## src/rtl/fetch_stage.sv

```systemverilog
// fetch_stage: instruction-fetch stage of the 5-stage pipelined MIPS datapath.
// Owns the PC, selects the next PC from the hazard unit's PCSrc, drives the
// icache request and holds the IF/ID pipeline latch.
// Optional build macro: FETCH_PERF_EN adds saturating fetch/bubble counters.

package fetch_pkg;
  // IF/ID latch control issued by the hazard unit.
  typedef enum logic [1:0] {
    NORMAL = 2'd0,
    STALL  = 2'd1,
    FLUSH  = 2'd2
  } pipe_state_t;
endpackage

module fetch_stage
  import fetch_pkg::*;
#(
  parameter logic [31:0] PC_RESET = 32'h0000_0000,
  parameter logic [31:0] PC_INCR  = 32'd4
) (
  input  logic              CLK,
  input  logic              nRST,
  // icache interface
  input  logic              ihit,
  input  logic [31:0]       iload,
  output logic              imemREN,
  output logic [31:0]       imemaddr,
  // hazard unit / next-PC control
  input  logic              PC_WEN,
  input  logic [1:0]        PCSrc,
  input  logic [31:0]       branch_target,
  input  logic [31:0]       jump_target,
  input  logic [31:0]       jr_target,
  input  pipe_state_t       fd_state,
  input  logic              halt_in,
  // IF/ID latch outputs
  output logic [31:0]       fd_instr,
  output logic [31:0]       fd_pc,
  output logic [31:0]       fd_npc,
  output logic              fd_valid
`ifdef FETCH_PERF_EN
  ,
  output logic [31:0]       perf_fetched,
  output logic [31:0]       perf_bubbles
`endif
);

  localparam logic [1:0] SRC_SEQ    = 2'd0;
  localparam logic [1:0] SRC_BRANCH = 2'd1;
  localparam logic [1:0] SRC_JUMP   = 2'd2;
  localparam logic [1:0] SRC_JR     = 2'd3;

  // Architectural state
  logic [31:0] pc_q, pc_d;
  logic        halted_q, halted_d;

  // IF/ID latch
  logic [31:0] fd_instr_q, fd_instr_d;
  logic [31:0] fd_pc_q, fd_pc_d;
  logic [31:0] fd_npc_q, fd_npc_d;
  logic        fd_valid_q, fd_valid_d;

  // Sequential successor of the current PC (32-bit modulo, wraps to 0)
  logic [31:0] npc;

  // Event strobes for this edge, used by the optional counters
  logic        load_valid;
  logic        load_bubble;

  assign npc      = pc_q + PC_INCR;
  // Targets are stored unaligned; alignment is applied only toward the icache.
  assign imemaddr = {pc_q[31:2], 2'b00};
  assign imemREN  = ~halted_q;

  assign fd_instr = fd_instr_q;
  assign fd_pc    = fd_pc_q;
  assign fd_npc   = fd_npc_q;
  assign fd_valid = fd_valid_q;

  // Next-PC selection; a halt request on the same edge blocks the update
  always_comb begin
    pc_d = pc_q;
    if (PC_WEN && !halted_q && !halt_in) begin
      case (PCSrc)
        SRC_SEQ:    pc_d = npc;
        SRC_BRANCH: pc_d = branch_target;
        SRC_JUMP:   pc_d = jump_target;
        SRC_JR:     pc_d = jr_target;
        default:    pc_d = npc;
      endcase
    end
  end

  // Sticky halt: only reset clears it
  always_comb begin
    halted_d = halted_q | halt_in;
  end

  // IF/ID latch next state: FLUSH > STALL > NORMAL; unknown encodings hold
  always_comb begin
    fd_instr_d  = fd_instr_q;
    fd_pc_d     = fd_pc_q;
    fd_npc_d    = fd_npc_q;
    fd_valid_d  = fd_valid_q;
    load_valid  = 1'b0;
    load_bubble = 1'b0;
    case (fd_state)
      FLUSH: begin
        // pc/npc deliberately keep their old values on a flush
        fd_instr_d  = 32'd0;
        fd_valid_d  = 1'b0;
        load_bubble = 1'b1;
      end
      NORMAL: begin
        if (ihit && !halted_q) begin
          fd_instr_d = iload;
          fd_pc_d    = pc_q;
          fd_npc_d   = npc;
          fd_valid_d = 1'b1;
          load_valid = 1'b1;
        end else begin
          fd_instr_d  = 32'd0;
          fd_valid_d  = 1'b0;
          load_bubble = 1'b1;
        end
      end
      default: begin
        // STALL and any undefined encoding: hold everything
      end
    endcase
  end

  // PC and halt flag registers
  always_ff @(posedge CLK or negedge nRST) begin
    if (!nRST) begin
      pc_q     <= PC_RESET;
      halted_q <= 1'b0;
    end else begin
      pc_q     <= pc_d;
      halted_q <= halted_d;
    end
  end

  // IF/ID pipeline latch registers
  always_ff @(posedge CLK or negedge nRST) begin
    if (!nRST) begin
      fd_instr_q <= 32'd0;
      fd_pc_q    <= 32'd0;
      fd_npc_q   <= 32'd0;
      fd_valid_q <= 1'b0;
    end else begin
      fd_instr_q <= fd_instr_d;
      fd_pc_q    <= fd_pc_d;
      fd_npc_q   <= fd_npc_d;
      fd_valid_q <= fd_valid_d;
    end
  end

`ifdef FETCH_PERF_EN
  logic [31:0] perf_fetched_q, perf_fetched_d;
  logic [31:0] perf_bubbles_q, perf_bubbles_d;

  // Saturating increment shared by both counters
  function automatic logic [31:0] sat_inc(input logic [31:0] v);
    return (v == 32'hFFFF_FFFF) ? v : v + 32'd1;
  endfunction

  // Counter next state; nothing is counted once halted
  always_comb begin
    perf_fetched_d = perf_fetched_q;
    perf_bubbles_d = perf_bubbles_q;
    if (!halted_q) begin
      if (load_valid)  perf_fetched_d = sat_inc(perf_fetched_q);
      if (load_bubble) perf_bubbles_d = sat_inc(perf_bubbles_q);
    end
  end

  // Performance counter registers
  always_ff @(posedge CLK or negedge nRST) begin
    if (!nRST) begin
      perf_fetched_q <= 32'd0;
      perf_bubbles_q <= 32'd0;
    end else begin
      perf_fetched_q <= perf_fetched_d;
      perf_bubbles_q <= perf_bubbles_d;
    end
  end

  assign perf_fetched = perf_fetched_q;
  assign perf_bubbles = perf_bubbles_q;
`endif

endmodule

```

## config.mk

```make
export PLATFORM = asap7
export DESIGN_NAME = fetch_stage
export DESIGN_NICKNAME = d
export VERILOG_FILES = /design/src/rtl/fetch_stage.sv
export SDC_FILE = /design/constraint.sdc
export NUM_CORES = 1
export LEC_CHECK = 0
export BUFFER_PORTS_ARGS = -buffer_cell BUFx3_ASAP7_75t_R
export CAP_MARGIN = 30
export CORE_MARGIN = 1
export CORE_UTILIZATION = 28
export CORNER = TC
export CTS_CLUSTER_DIAMETER = 20
export DETAILED_ROUTE_END_ITERATION = 8
export MAX_ROUTING_LAYER = M5
export PLACE_DENSITY = 0.62
export SLEW_MARGIN = 15
export SYNTH_ARGS = -nofsm -noshare
export SYNTH_HDL_FRONTEND = slang
export SYNTH_SLANG_ARGS = --single-unit
export TNS_END_PERCENT = 1
```

## constraint.sdc

```tcl
# times in ps, capacitances in fF
create_clock -name CLK -period 650 [get_ports CLK]
set_clock_uncertainty 10 [all_clocks]
set_input_delay 32.5 -clock CLK [delete_from_list [all_inputs] [get_ports CLK]]
set_output_delay 32.5 -clock CLK [all_outputs]
set_load 5 [all_outputs]
```

==> results of run 1 <==
-- layer usage --
| metal | part of all wire | global-route usage | vias up |
|---|---|---|---|
| M5 | 0.056 | 0.03313 | 0 |
| M2 | 0.39 | 0.1953 | 5013 |
| M7 | 0 | - | - |
| M4 | 0.091 | 0.03003 | 181 |
| M1 | - | - | 3423 |
| M6 | 0 | - | 0 |
| M3 | 0.46 | 0.1688 | 584 |
-- cells by family after synthesis --
family | count (synthesis) | synth area share
xor gates and xnor gates | 12 | 0.01892
DFF | 128 | 0.4700
other | 2 | 0.0008473
AOI/OAI and AO/OA | 230 | 0.2555
buffers and inverters | 200 | 0.1018
and+or+nand+nor | 174 | 0.1529
-- registers in the layout, indices dropped and copies added (netlist names) --
name	count
halted_q	1
fd_valid	1
pc_q	32
fd_instr	32
fd_pc	32
fd_npc	30
-- where the power goes --
part | internal (W) | leakage [nW] | switching, W | total [W]
Sequential | 0.000138 | 19.2 | 0.00000178 | 0.000139
Clock | 0.000127 | 7.19 | 0.000117 | 0.000244
Combinational | 0.0000373 | 110 | 0.0000315 | 0.0000688
-- area by class of cell --
type,count,area (sq um)
fill,1821,210.9
sequential,128,48.52
multi-input combinational,416,44.12
timing repair buffer,447,36.83
inverter,143,6.255
tie,130,5.686
tap,140,4.082
clock buffer,18,3.543
clock inverter,14,2.362
-- worst paths after layout --
kind | startpoint | to
min in group asynchronous | nRST | pc_q[12]
worst max-delay path | pc_q[6] | pc_q[25]
max in group asynchronous | nRST | fd_pc[31]
worst min-delay path | branch_target[15] | pc_q[15]
worst min register to register | fd_npc[21] | fd_npc[21]
worst max register to register | pc_q[6] | pc_q[25]
-- stage by stage --
stage / cell area [sq um] / total power, W
after global placement: 132.6 / 0.0001967
after global routing: 151.4 / 0.0004668
final: 151.4 / 0.0004522
after detailed placement: 132.6 / 0.0001969
after floorplan: 108.8 / 0.0001702
after CTS: 150.9 / 0.0004550
-- critical path, stage by stage, from the launching register on --
cell and delay (ps):
DFFASRHQNx1 80, OR5x1 93, OR3x1 81, OR4x2 69, OA222x2 35, OA22x2 25
-- what timing repair did --
| action | 4_1_cts | 5_1_grt |
|---|---|---|
| hold buffers | 170 | 3 |
| endpoints found under the hold margin | 152 | 3 |
| resized for setup | 0 | 0 |
-- synthesized netlist by cell type, types with 2 or more instances --
cell type	n	area (sq um)
OAI21x1	7	0.8165
AO21x1	70	6.124
OR4x2	2	0.2333
OA211x2	8	0.9331
OA222x2	2	0.3499
OA22x2	7	1.021
AOI21x1	10	1.166
AND3x1	18	1.575
OR4x1	12	1.225
OR3x1	21	1.837
AND4x1	2	0.2041
NOR2x1	2	0.1750
OA21x2	48	4.899
AND2x2	51	4.461
INVx1	143	6.255
XNOR2x1	2	0.3499
BUFx3	2	0.1750
DFFASRHQNx1	128	48.52
XNOR2x2	10	1.604
AOI221x1	5	1.021
AO32x1	2	0.2333
NOR3x1	3	0.4811
AO221x1	16	2.333
OR2x2	6	0.5249
AOI22x1	7	1.021
BUFx2	54	3.937
NAND2x1	54	4.724
AO22x1	44	5.774
OR5x1	2	0.2333
==> run metrics, run 1 <==
DP HPWL 2.247 mm; CP Capture Type flop; CTS tree built; Gate Count Post-Synth 746; number of distinct library cells after synthesis 37; pre-CTS setup slack 248.8 ps; LEAKAGE 136.8 nW; yosys synthesis warning count 1; CTS max path bufs 2; crit path max fanout 12; Remaining DRCs 0; via count 9201; DRT antenna net count 0; Nets 1420; gpl congestion 0.6376; htree depth 4; status finished, final reports clean; die width 21.20 um; DRT Wirelength ~3.2 mm; wl on M2 1.245 mm; WL/cell 2.235 um; # diodes 0; TNS Setup 0 ps; final core utilization 0.4179; PwrDens around 3000 nW/um^2; share of cells above drive strength 1 0.4745; Vias/cell about 6.4; Port Buffer Count about 260; Fmax 2426 MHz; vias in the first global route between 8000 and 9000; most frequent cells in the layout 269 x BUFx3, 173 x BUFx2, 143 x INVx1; relative slew slack 0.2410; register area share after synthesis 0.4700; WL M4 a little under 300 um; critical path type reg -> reg; average size of a mapped cell 0.1384 sq um; final hold violations 0; Core Region 362.3 sq um; RSZ-0062 raised after global routing false; Tmin final 412.1 ps; most common cell after layout, fill and taps aside BUFx3; Cell Rows 70; Tightest Pin Transition 242.9 ps; Die Span Y 21.20 um; Max-Cap Viols 0; Setup WS post-layout 237.9 ps; VDD IR max 1.438 mV; global-route wire length before repair 4.902 mm; worst hold margin 3.978 ps; endpoints failing setup 0; global route overflow 0; Critical Path RT approximately 720 ps; io pins 267; HP Class in -> reg; flop-to-flop setup slack 238 ps; Root Buffer BUFx4; DR iter-0 viols ~230; GRT Total Usage 0.1133; pin count of the biggest net entering global routing 59; ys flop type DFFASRHQNx1; mapped cell area 103.2 sq um; Detail Route M3 WL 1.491 mm; die outline area 449.5 sq um; Post-Layout Cell Count 1436; Post-Place Cells around 1200; Async S/R FF share, synth 1.000; FF+latch count, synth 128; Slew Limit Fails 0; Data arrival, critical path roughly 480 ps; Skew-Pair Late Insertion Delay 87 ps; Inserted Clock Buffers 17; startpoint types flop; CTS Sinks between 100 and 150; period utilization 0.6340; P&R area growth vs syn 46.65%; Post-CTS Repair Setup Buffers 0; WHS Path Cells 5; r2r worst-path depth 5; initial core utilization 0.2849; Worst-path clk slew 19 ps; DR pass1 iterations 4
No activity file was read; power rests on OpenSTA's default activity.
==> inputs of run 2 (changes only) <==
--- a/config.mk
+++ b/config.mk
@@ -13,7 +13,7 @@
 export CTS_CLUSTER_DIAMETER = 20
 export DETAILED_ROUTE_END_ITERATION = 8
 export MAX_ROUTING_LAYER = M5
-export PLACE_DENSITY = 0.62
+export PLACE_DENSITY = 0.63
 export SLEW_MARGIN = 15
 export SYNTH_ARGS = -nofsm -noshare
 export SYNTH_HDL_FRONTEND = slang
==> constraint.sdc (replaced) <==
# times in ps, capacitances in fF
create_clock -name CLK -period 340 [get_ports CLK]
set_clock_uncertainty 10 [all_clocks]
set_input_delay 17 -clock CLK [delete_from_list [all_inputs] [get_ports CLK]]
set_output_delay 17 -clock CLK [all_outputs]
set_load 5 [all_outputs]
==> run metrics, run 2 (synthesized netlist as in run 1, its figures left out) <==
status finished, violations left (was finished, final reports clean); failing checks negative hold slack; Post-CTS Repair Setup Buffers 0 (unchanged); P&R area growth vs syn 54.92% (was 46.65%); CTS tree built (unchanged); die width 21.20 um (unchanged); busiest grt layer M2 (unchanged); critical path type reg -> reg (unchanged); crit path max fanout 6 (was 12); # diodes 0 (unchanged); Vias/cell 6.257 (was 6.407); htree depth 4 (unchanged); vias in the first global route 9125 (was 8768); number of fill cells in the layout 1805 (was 1821); PwrDens 5378 nW/um^2 (was 2987 nW/um^2); r2r worst-path depth 6 (was 5); Tot Pwr 0.0008602 W (was 0.0004522 W); DRT antenna net count 0 (unchanged); grt M2 use 0.2004 (was 0.1953); Tmin final 328.7 ps (was 412.1 ps); most frequent cells in the layout 308 x BUFx3, 256 x BUFx2, 143 x INVx1 (was 269 x BUFx3, 173 x BUFx2, 143 x INVx1); M4 Usage GRT 0.02805 (was 0.03003); Core Region 362.3 sq um (unchanged); endpoints failing setup 0 (unchanged); flop-to-flop setup slack 11 ps (was 238 ps); io pins 267 (unchanged); Remaining DRCs 0 (unchanged); startpoint types flop (unchanged); Fmax 3043 MHz (was 2426 MHz); Worst R2R End pc_q[31] (was pc_q[25]); Worst-path clk slew 15 ps (was 19 ps); DR pass1 iterations 4 (unchanged); crit path capture pc_q[31] (was pc_q[25]); share of cells above drive strength 1 0.5212 (was 0.4745); Port Buffer Count 264 (unchanged); Nets 1542 (was 1420); WL/cell 2.128 um (was 2.235 um); RSZ-0062 raised after global routing false (unchanged); final hold violations 1 (was 0); Die Span Y 21.20 um (unchanged); via count 9749 (was 9201); Root Buffer BUFx4 (unchanged); LEAKAGE 151.3 nW (was 136.8 nW); Critical Path RT 394 ps (was 717 ps); GRT Total Usage 0.1163 (was 0.1133); DRT Wirelength 3.316 mm (was 3.210 mm); worst r2r src pc_q[20] (was pc_q[6]); worst hold margin -0.5284 ps (was 3.978 ps); CTS Sinks 128 (unchanged); Max-Cap Viols 0 (unchanged); Worst Setup SP pc_q[20] (was pc_q[6]); die outline area 449.5 sq um (unchanged); Inserted Clock Buffers 17 (unchanged); gpl congestion 0.6364 (was 0.6376); CP Capture Type flop (unchanged); global-route wire length before repair 5.038 mm (was 4.902 mm); TNS Setup 0 ps (unchanged); Tightest Pin Transition 158.0 ps (was 242.9 ps); DR iter-0 viols 216 (was 225); pin count of the biggest net entering global routing 61 (was 59); VDD IR max 3.028 mV (was 1.438 mV); CTS max path bufs 2 (unchanged); initial core utilization 0.2849 (unchanged); relative slew slack 0.5063 (was 0.2410); Skew-Pair Late Insertion Delay 85 ps (was 87 ps); Slew Limit Fails 0 (unchanged); DP HPWL 2.407 mm (was 2.247 mm); Data arrival, critical path 383 ps (was 479 ps); HP Class in -> reg (unchanged); period utilization 0.9667 (was 0.6340); global route overflow 0 (unchanged); M3 GRT Util 0.1768 (was 0.1688); most common cell after layout, fill and taps aside BUFx3 (unchanged); Cell Rows 70 (unchanged)
==> run 2: changes by cell type in the layout (fill, tap and decap cells not counted), moves of 4 or more <==
cell   delta
BUFx2    +83
BUFx3    +39
INVx3     +4
INVx6     -4
==> run 2: worst min-delay path by stage <==
stage,startpoint,end,depth (start not counted)
floorplan,nRST,fd_instr[0],0
finish,fd_state[1],fd_npc[16],4
global placement,nRST,fd_pc[12],1
CTS,branch_target[17],pc_q[17],6
global route,branch_target[17],pc_q[17],6
detailed placement,nRST,fd_pc[13],1
==> run 2: what timing repair did <==
action | in CTS | in global routing
gates resized for setup | 0 | 2
setup endpoints to repair | 0 | 2
endpoints found under the hold margin | 193 | 1
hold buffers | 254 | 1
==> run 2: report_power, final <==
| part | leakage [nW] | switching, W | internal (W) |
|---|---|---|---|
| Clock | 6.78 | 0.000202 | 0.000244 |
| Sequential | 19.2 | 0.00000189 | 0.000263 |
| Combinational | 125 | 0.0000659 | 0.0000832 |
==> run 2: metrics by stage <==
step	instances	instance area [sq um]	utilization	hold WS, ps	setup slack (ps)
after floorplan	874	108.8	-	-14.16	11.20
after global placement	1271	136.5	0.3767	15.94	21.64
after detailed placement	1271	136.5	0.3767	15.67	18.99
after CTS	1557	159.8	0.4412	0.3910	3.082
after global routing	1558	159.9	0.4414	0.3759	3.903
final	1558	159.9	0.4414	-0.5284	11.34
==> run 2: layout make-up <==
cell class	instances	area, sq um	share of cell area
timing repair buffer	569	46.42	0.2902
inverter	143	6.255	0.03911
clock inverter	12	1.035	0.006472
clock buffer	20	3.791	0.02370
tap	140	4.082	0.02552
multi-input combinational	416	44.15	0.2760
tie	130	5.686	0.03555
sequential	128	48.52	0.3034
==> run 2: worst max-delay path, stage by stage (launching register included) <==
cell and delay [ps]:
DFFASRHQNx1 63, OR5x1 54, OR4x2 59, OR4x1 56, AO21x1 31, AOI22x1 14
BUFx2 21
==> run 2: layer usage <==
metal | up-vias | wire length, um
M7 | - | 0
M6 | 0 | 0
M5 | 0 | 172
M4 | 183 | 302
M3 | 629 | 1587
M2 | 5270 | 1253
M1 | 3667 | -
==> inputs of run 3 (changes only) <==
--- a/config.mk
+++ b/config.mk
@@ -5,6 +5,7 @@
 export SDC_FILE = /design/constraint.sdc
 export NUM_CORES = 1
 export LEC_CHECK = 0
+export ABC_AREA = 1
 export BUFFER_PORTS_ARGS = -buffer_cell BUFx3_ASAP7_75t_R
 export CAP_MARGIN = 30
 export CORE_MARGIN = 1
==> run metrics, run 3 <==
Tmin final 317.1 ps (was 328.7 ps); io pins 267 (unchanged); share of cells above drive strength 1 0.4757 (was 0.5212); top cells by area, synth DFFASRHQNx1 45%, AO21x1 6.9%, NOR2x1 6.5% (was DFFASRHQNx1 47%, INVx1 6.1%, AO21x1 5.9%); final instance area 167.7 sq um (was 159.9 sq um); DR pass1 iterations 4 (unchanged); combinational share of power 0.157 (was 0.174); simple-gate share of the synthesized area 0.1897 (was 0.1529); Inserted Clock Buffers 17 (unchanged); final hold violations 0 (was 1); register area share after synthesis 0.4520 (was 0.4700); relative slew slack 0.2759 (was 0.5063); status finished, final reports clean (was finished, violations left); most frequent cells in the layout 339 x BUFx2, 270 x BUFx3, 134 x INVx1 (was 308 x BUFx3, 256 x BUFx2, 143 x INVx1); CTS Sinks 128 (unchanged); Die Span Y 21.58 um (was 21.20 um); Port Buffer Count 264 (unchanged); period utilization 0.9326 (was 0.9667); mapped cell area 107.4 sq um (was 103.2 sq um); vias in the first global route 9403 (was 9125); startpoint types flop (unchanged); LEAKAGE 153.3 nW (was 151.3 nW); yosys synthesis warning count 1 (unchanged); switching part of the total 0.2899 (was 0.3133); P&R area growth vs syn 56.21% (was 54.92%); pin count of the biggest net entering global routing 71 (was 61); Clock power frac 0.539 (was 0.518); crit path max fanout 5 (was 6); CTS tree built (unchanged); Vias/cell 6.171 (was 6.257); Skew-Pair Late Insertion Delay 85 ps (about the same); M3 GRT Util 0.1752 (was 0.1768); die width 21.58 um (was 21.20 um); DRT antenna net count 0 (unchanged); Fmax 3154 MHz (was 3043 MHz); Slew Limit Fails 0 (unchanged); VDD IR max 3.384 mV (was 3.028 mV); die outline area 465.7 sq um (was 449.5 sq um); global-route wire length before repair 5.074 mm (was 5.038 mm); via count 10150 (was 9749); Async S/R FF share, synth 1.000 (unchanged); ys flop type DFFASRHQNx1 (unchanged); htree depth 4 (unchanged); GRT Total Usage 0.1143 (was 0.1163); Max-Cap Viols 0 (unchanged); Cell Rows 72 (was 70); area post-placement 138.0 sq um (was 136.5 sq um); initial core utilization 0.2825 (was 0.2849); # diodes 0 (unchanged); busiest grt layer M2 (unchanged); average size of a mapped cell 0.1382 sq um (was 0.1384 sq um); XOR/XNOR share of the synthesized area 0.02241 (was 0.01892); grt M2 use 0.1972 (was 0.2004); Post-CTS Repair Setup Buffers 0 (unchanged); Remaining DRCs 0 (unchanged); most common cell after layout, fill and taps aside BUFx2 (was BUFx3); Tightest Pin Transition 231.7 ps (was 158.0 ps); TNS Setup 0 ps (unchanged); sequential share of power 0.304 (was 0.308); RSZ-0062 raised after global routing false (unchanged); global route overflow 0 (unchanged); DR iter-0 viols 175 (was 216); DRT Wirelength 3.420 mm (was 3.316 mm); Internal 0.0006080 W (was 0.0005906 W); synth cell count leaders 134 x INVx1, 128 x DFFASRHQNx1, 85 x AO21x1, 80 x NOR2x1, 50 x NAND2x1 (was 143 x INVx1, 128 x DFFASRHQNx1, 70 x AO21x1, 54 x BUFx2, 54 x NAND2x1); WL/cell 2.079 um (was 2.128 um); DP HPWL 2.386 mm (was 2.407 mm); Data arrival, critical path 377 ps (was 383 ps); CP Capture Type flop (unchanged); Compound-Gate Fraction of Synth Area 0.2427 (was 0.2555); Nets 1627 (was 1542); cell taking the most area after synthesis DFFASRHQNx1 (unchanged); FF+latch count, synth 128 (unchanged); gpl congestion 0.6048 (was 0.6364); Critical Path RT 399 ps (was 394 ps); Root Buffer BUFx4 (unchanged); Worst-path clk slew 15 ps (about the same); largest family of logic cells by synthesized area compound AO/OA/AOI/OAI gates (unchanged); most common cell in the netlist INVx1 (unchanged); HP Class in -> reg (unchanged); CTS max path bufs 2 (unchanged); Yosys top cell area share 0.4520 (was 0.4700); PwrDens 5107 nW/um^2 (was 5378 nW/um^2); sw power 0.0002482 W (was 0.0002695 W); Core Region 380.0 sq um (was 362.3 sq um); M4 Usage GRT 0.03507 (was 0.02805); endpoints failing setup 0 (unchanged); Gate Count Post-Synth 777 (was 746); critical path type reg -> reg (unchanged); number of distinct library cells after synthesis 34 (was 37); Adder-Cell Fraction of Synth Area 0 (unchanged)
[run 3: cell count changes in the layout (fill, tap and decap cells not counted), moves of 13 or more]
| cell | before | now |
|---|---|---|
| AND2x2 | 51 | 17 |
| AOI21x1 | 10 | 25 |
| OAI21x1 | 7 | 27 |
| AO221x1 | 16 | 3 |
| AO21x1 | 70 | 85 |
| AO22x1 | 44 | 15 |
| OR3x1 | 19 | 4 |
| AO32x1 | 2 | 32 |
| XOR2x2 | 0 | 14 |
| BUFx2 | 256 | 339 |
| OA21x2 | 48 | 11 |
| NOR2x1 | 2 | 80 |
| AND3x1 | 18 | 36 |
| BUFx3 | 308 | 270 |
[run 3: timing repair]
action | CTS | global route
resized for setup | 0 | 1
hold buffers | 262 | 76
hold endpoints to repair | 115 | 55
endpoints found under the setup margin | 0 | 3
[run 3: cell families after synthesis]
kind of cell | Yosys count
AO/OA/AOI/OAI | 227
buffers and inverters | 189
AND/OR/NAND/NOR | 216
XOR/XNOR | 15
flip-flops | 128
other | 2
[run 3: routing by layer]
layer  share of wire  wire length [um]  vias up
M1                 -                 -     3854
M2              0.37              1275     5436
M3              0.48              1635      734
M4              0.12               399      127
M5             0.032               110        0
M6                 0                 0        0
M7                 0                 0        -
[run 3: power by group through the flow]
stage	registers (W)	logic, W	clock network [W]
after floorplan	0.000267	0.0000362	0
after global placement	0.000267	0.0000847	0
after detailed placement	0.000267	0.0000851	0
after CTS	0.000260	0.000119	0.000469
after global routing	0.000260	0.000141	0.000485
final	0.000260	0.000134	0.000462
[run 3: final cells by class]
class                      instances  area, sq um
fill                            1812        212.3
timing repair buffer             615        49.24
multi-input combinational        458        48.83
sequential                       128        48.52
inverter                         140        6.226
tie                              130        5.686
clock buffer                      23        4.403
tap                              144        4.199
clock inverter                     7       0.5978
[run 3: worst max-delay path, stage by stage (launching register included)]
cell	delay (ps)
DFFASRHQNx1	81
NOR2x2	30
AND3x1	47
XOR2x2	38
OR3x1	28
BUFx2	20
AOI21x1	10
BUFx2	19
BUFx2	16
[run 3: worst paths after layout]
kind                                  from    endpoint  slack (ps)  cells past startpoint
setup / recovery                   pc_q[2]     pc_q[8]          23                      8
hold / removal             jump_target[26]    pc_q[26]           3                      6
setup reg to reg                   pc_q[2]     pc_q[8]          23                      8
hold reg to reg                 fd_npc[18]  fd_npc[18]          47                      1
max in group asynchronous             nRST   fd_npc[3]         213                      6
min in group asynchronous             nRST    fd_valid          15                      6
[run 3: through the flow]
stage | worst slack (ps) | cells | total power, W | hold slack [ps] | util
3_5_place_dp | 46.30 | 1277 | 0.0003517 | 28.38 | 0.3633
6_report | 22.90 | 1645 | 0.0008564 | 2.917 | 0.4413
5_1_grt | 11.22 | 1645 | 0.0008860 | 0.2494 | 0.4413
4_1_cts | 6.284 | 1569 | 0.0008481 | -27.47 | 0.4267
3_3_place_gp | 49.33 | 1277 | 0.0003513 | 27.30 | 0.3633
2_1_floorplan | 65.21 | 905 | 0.0003029 | -14.16 | -
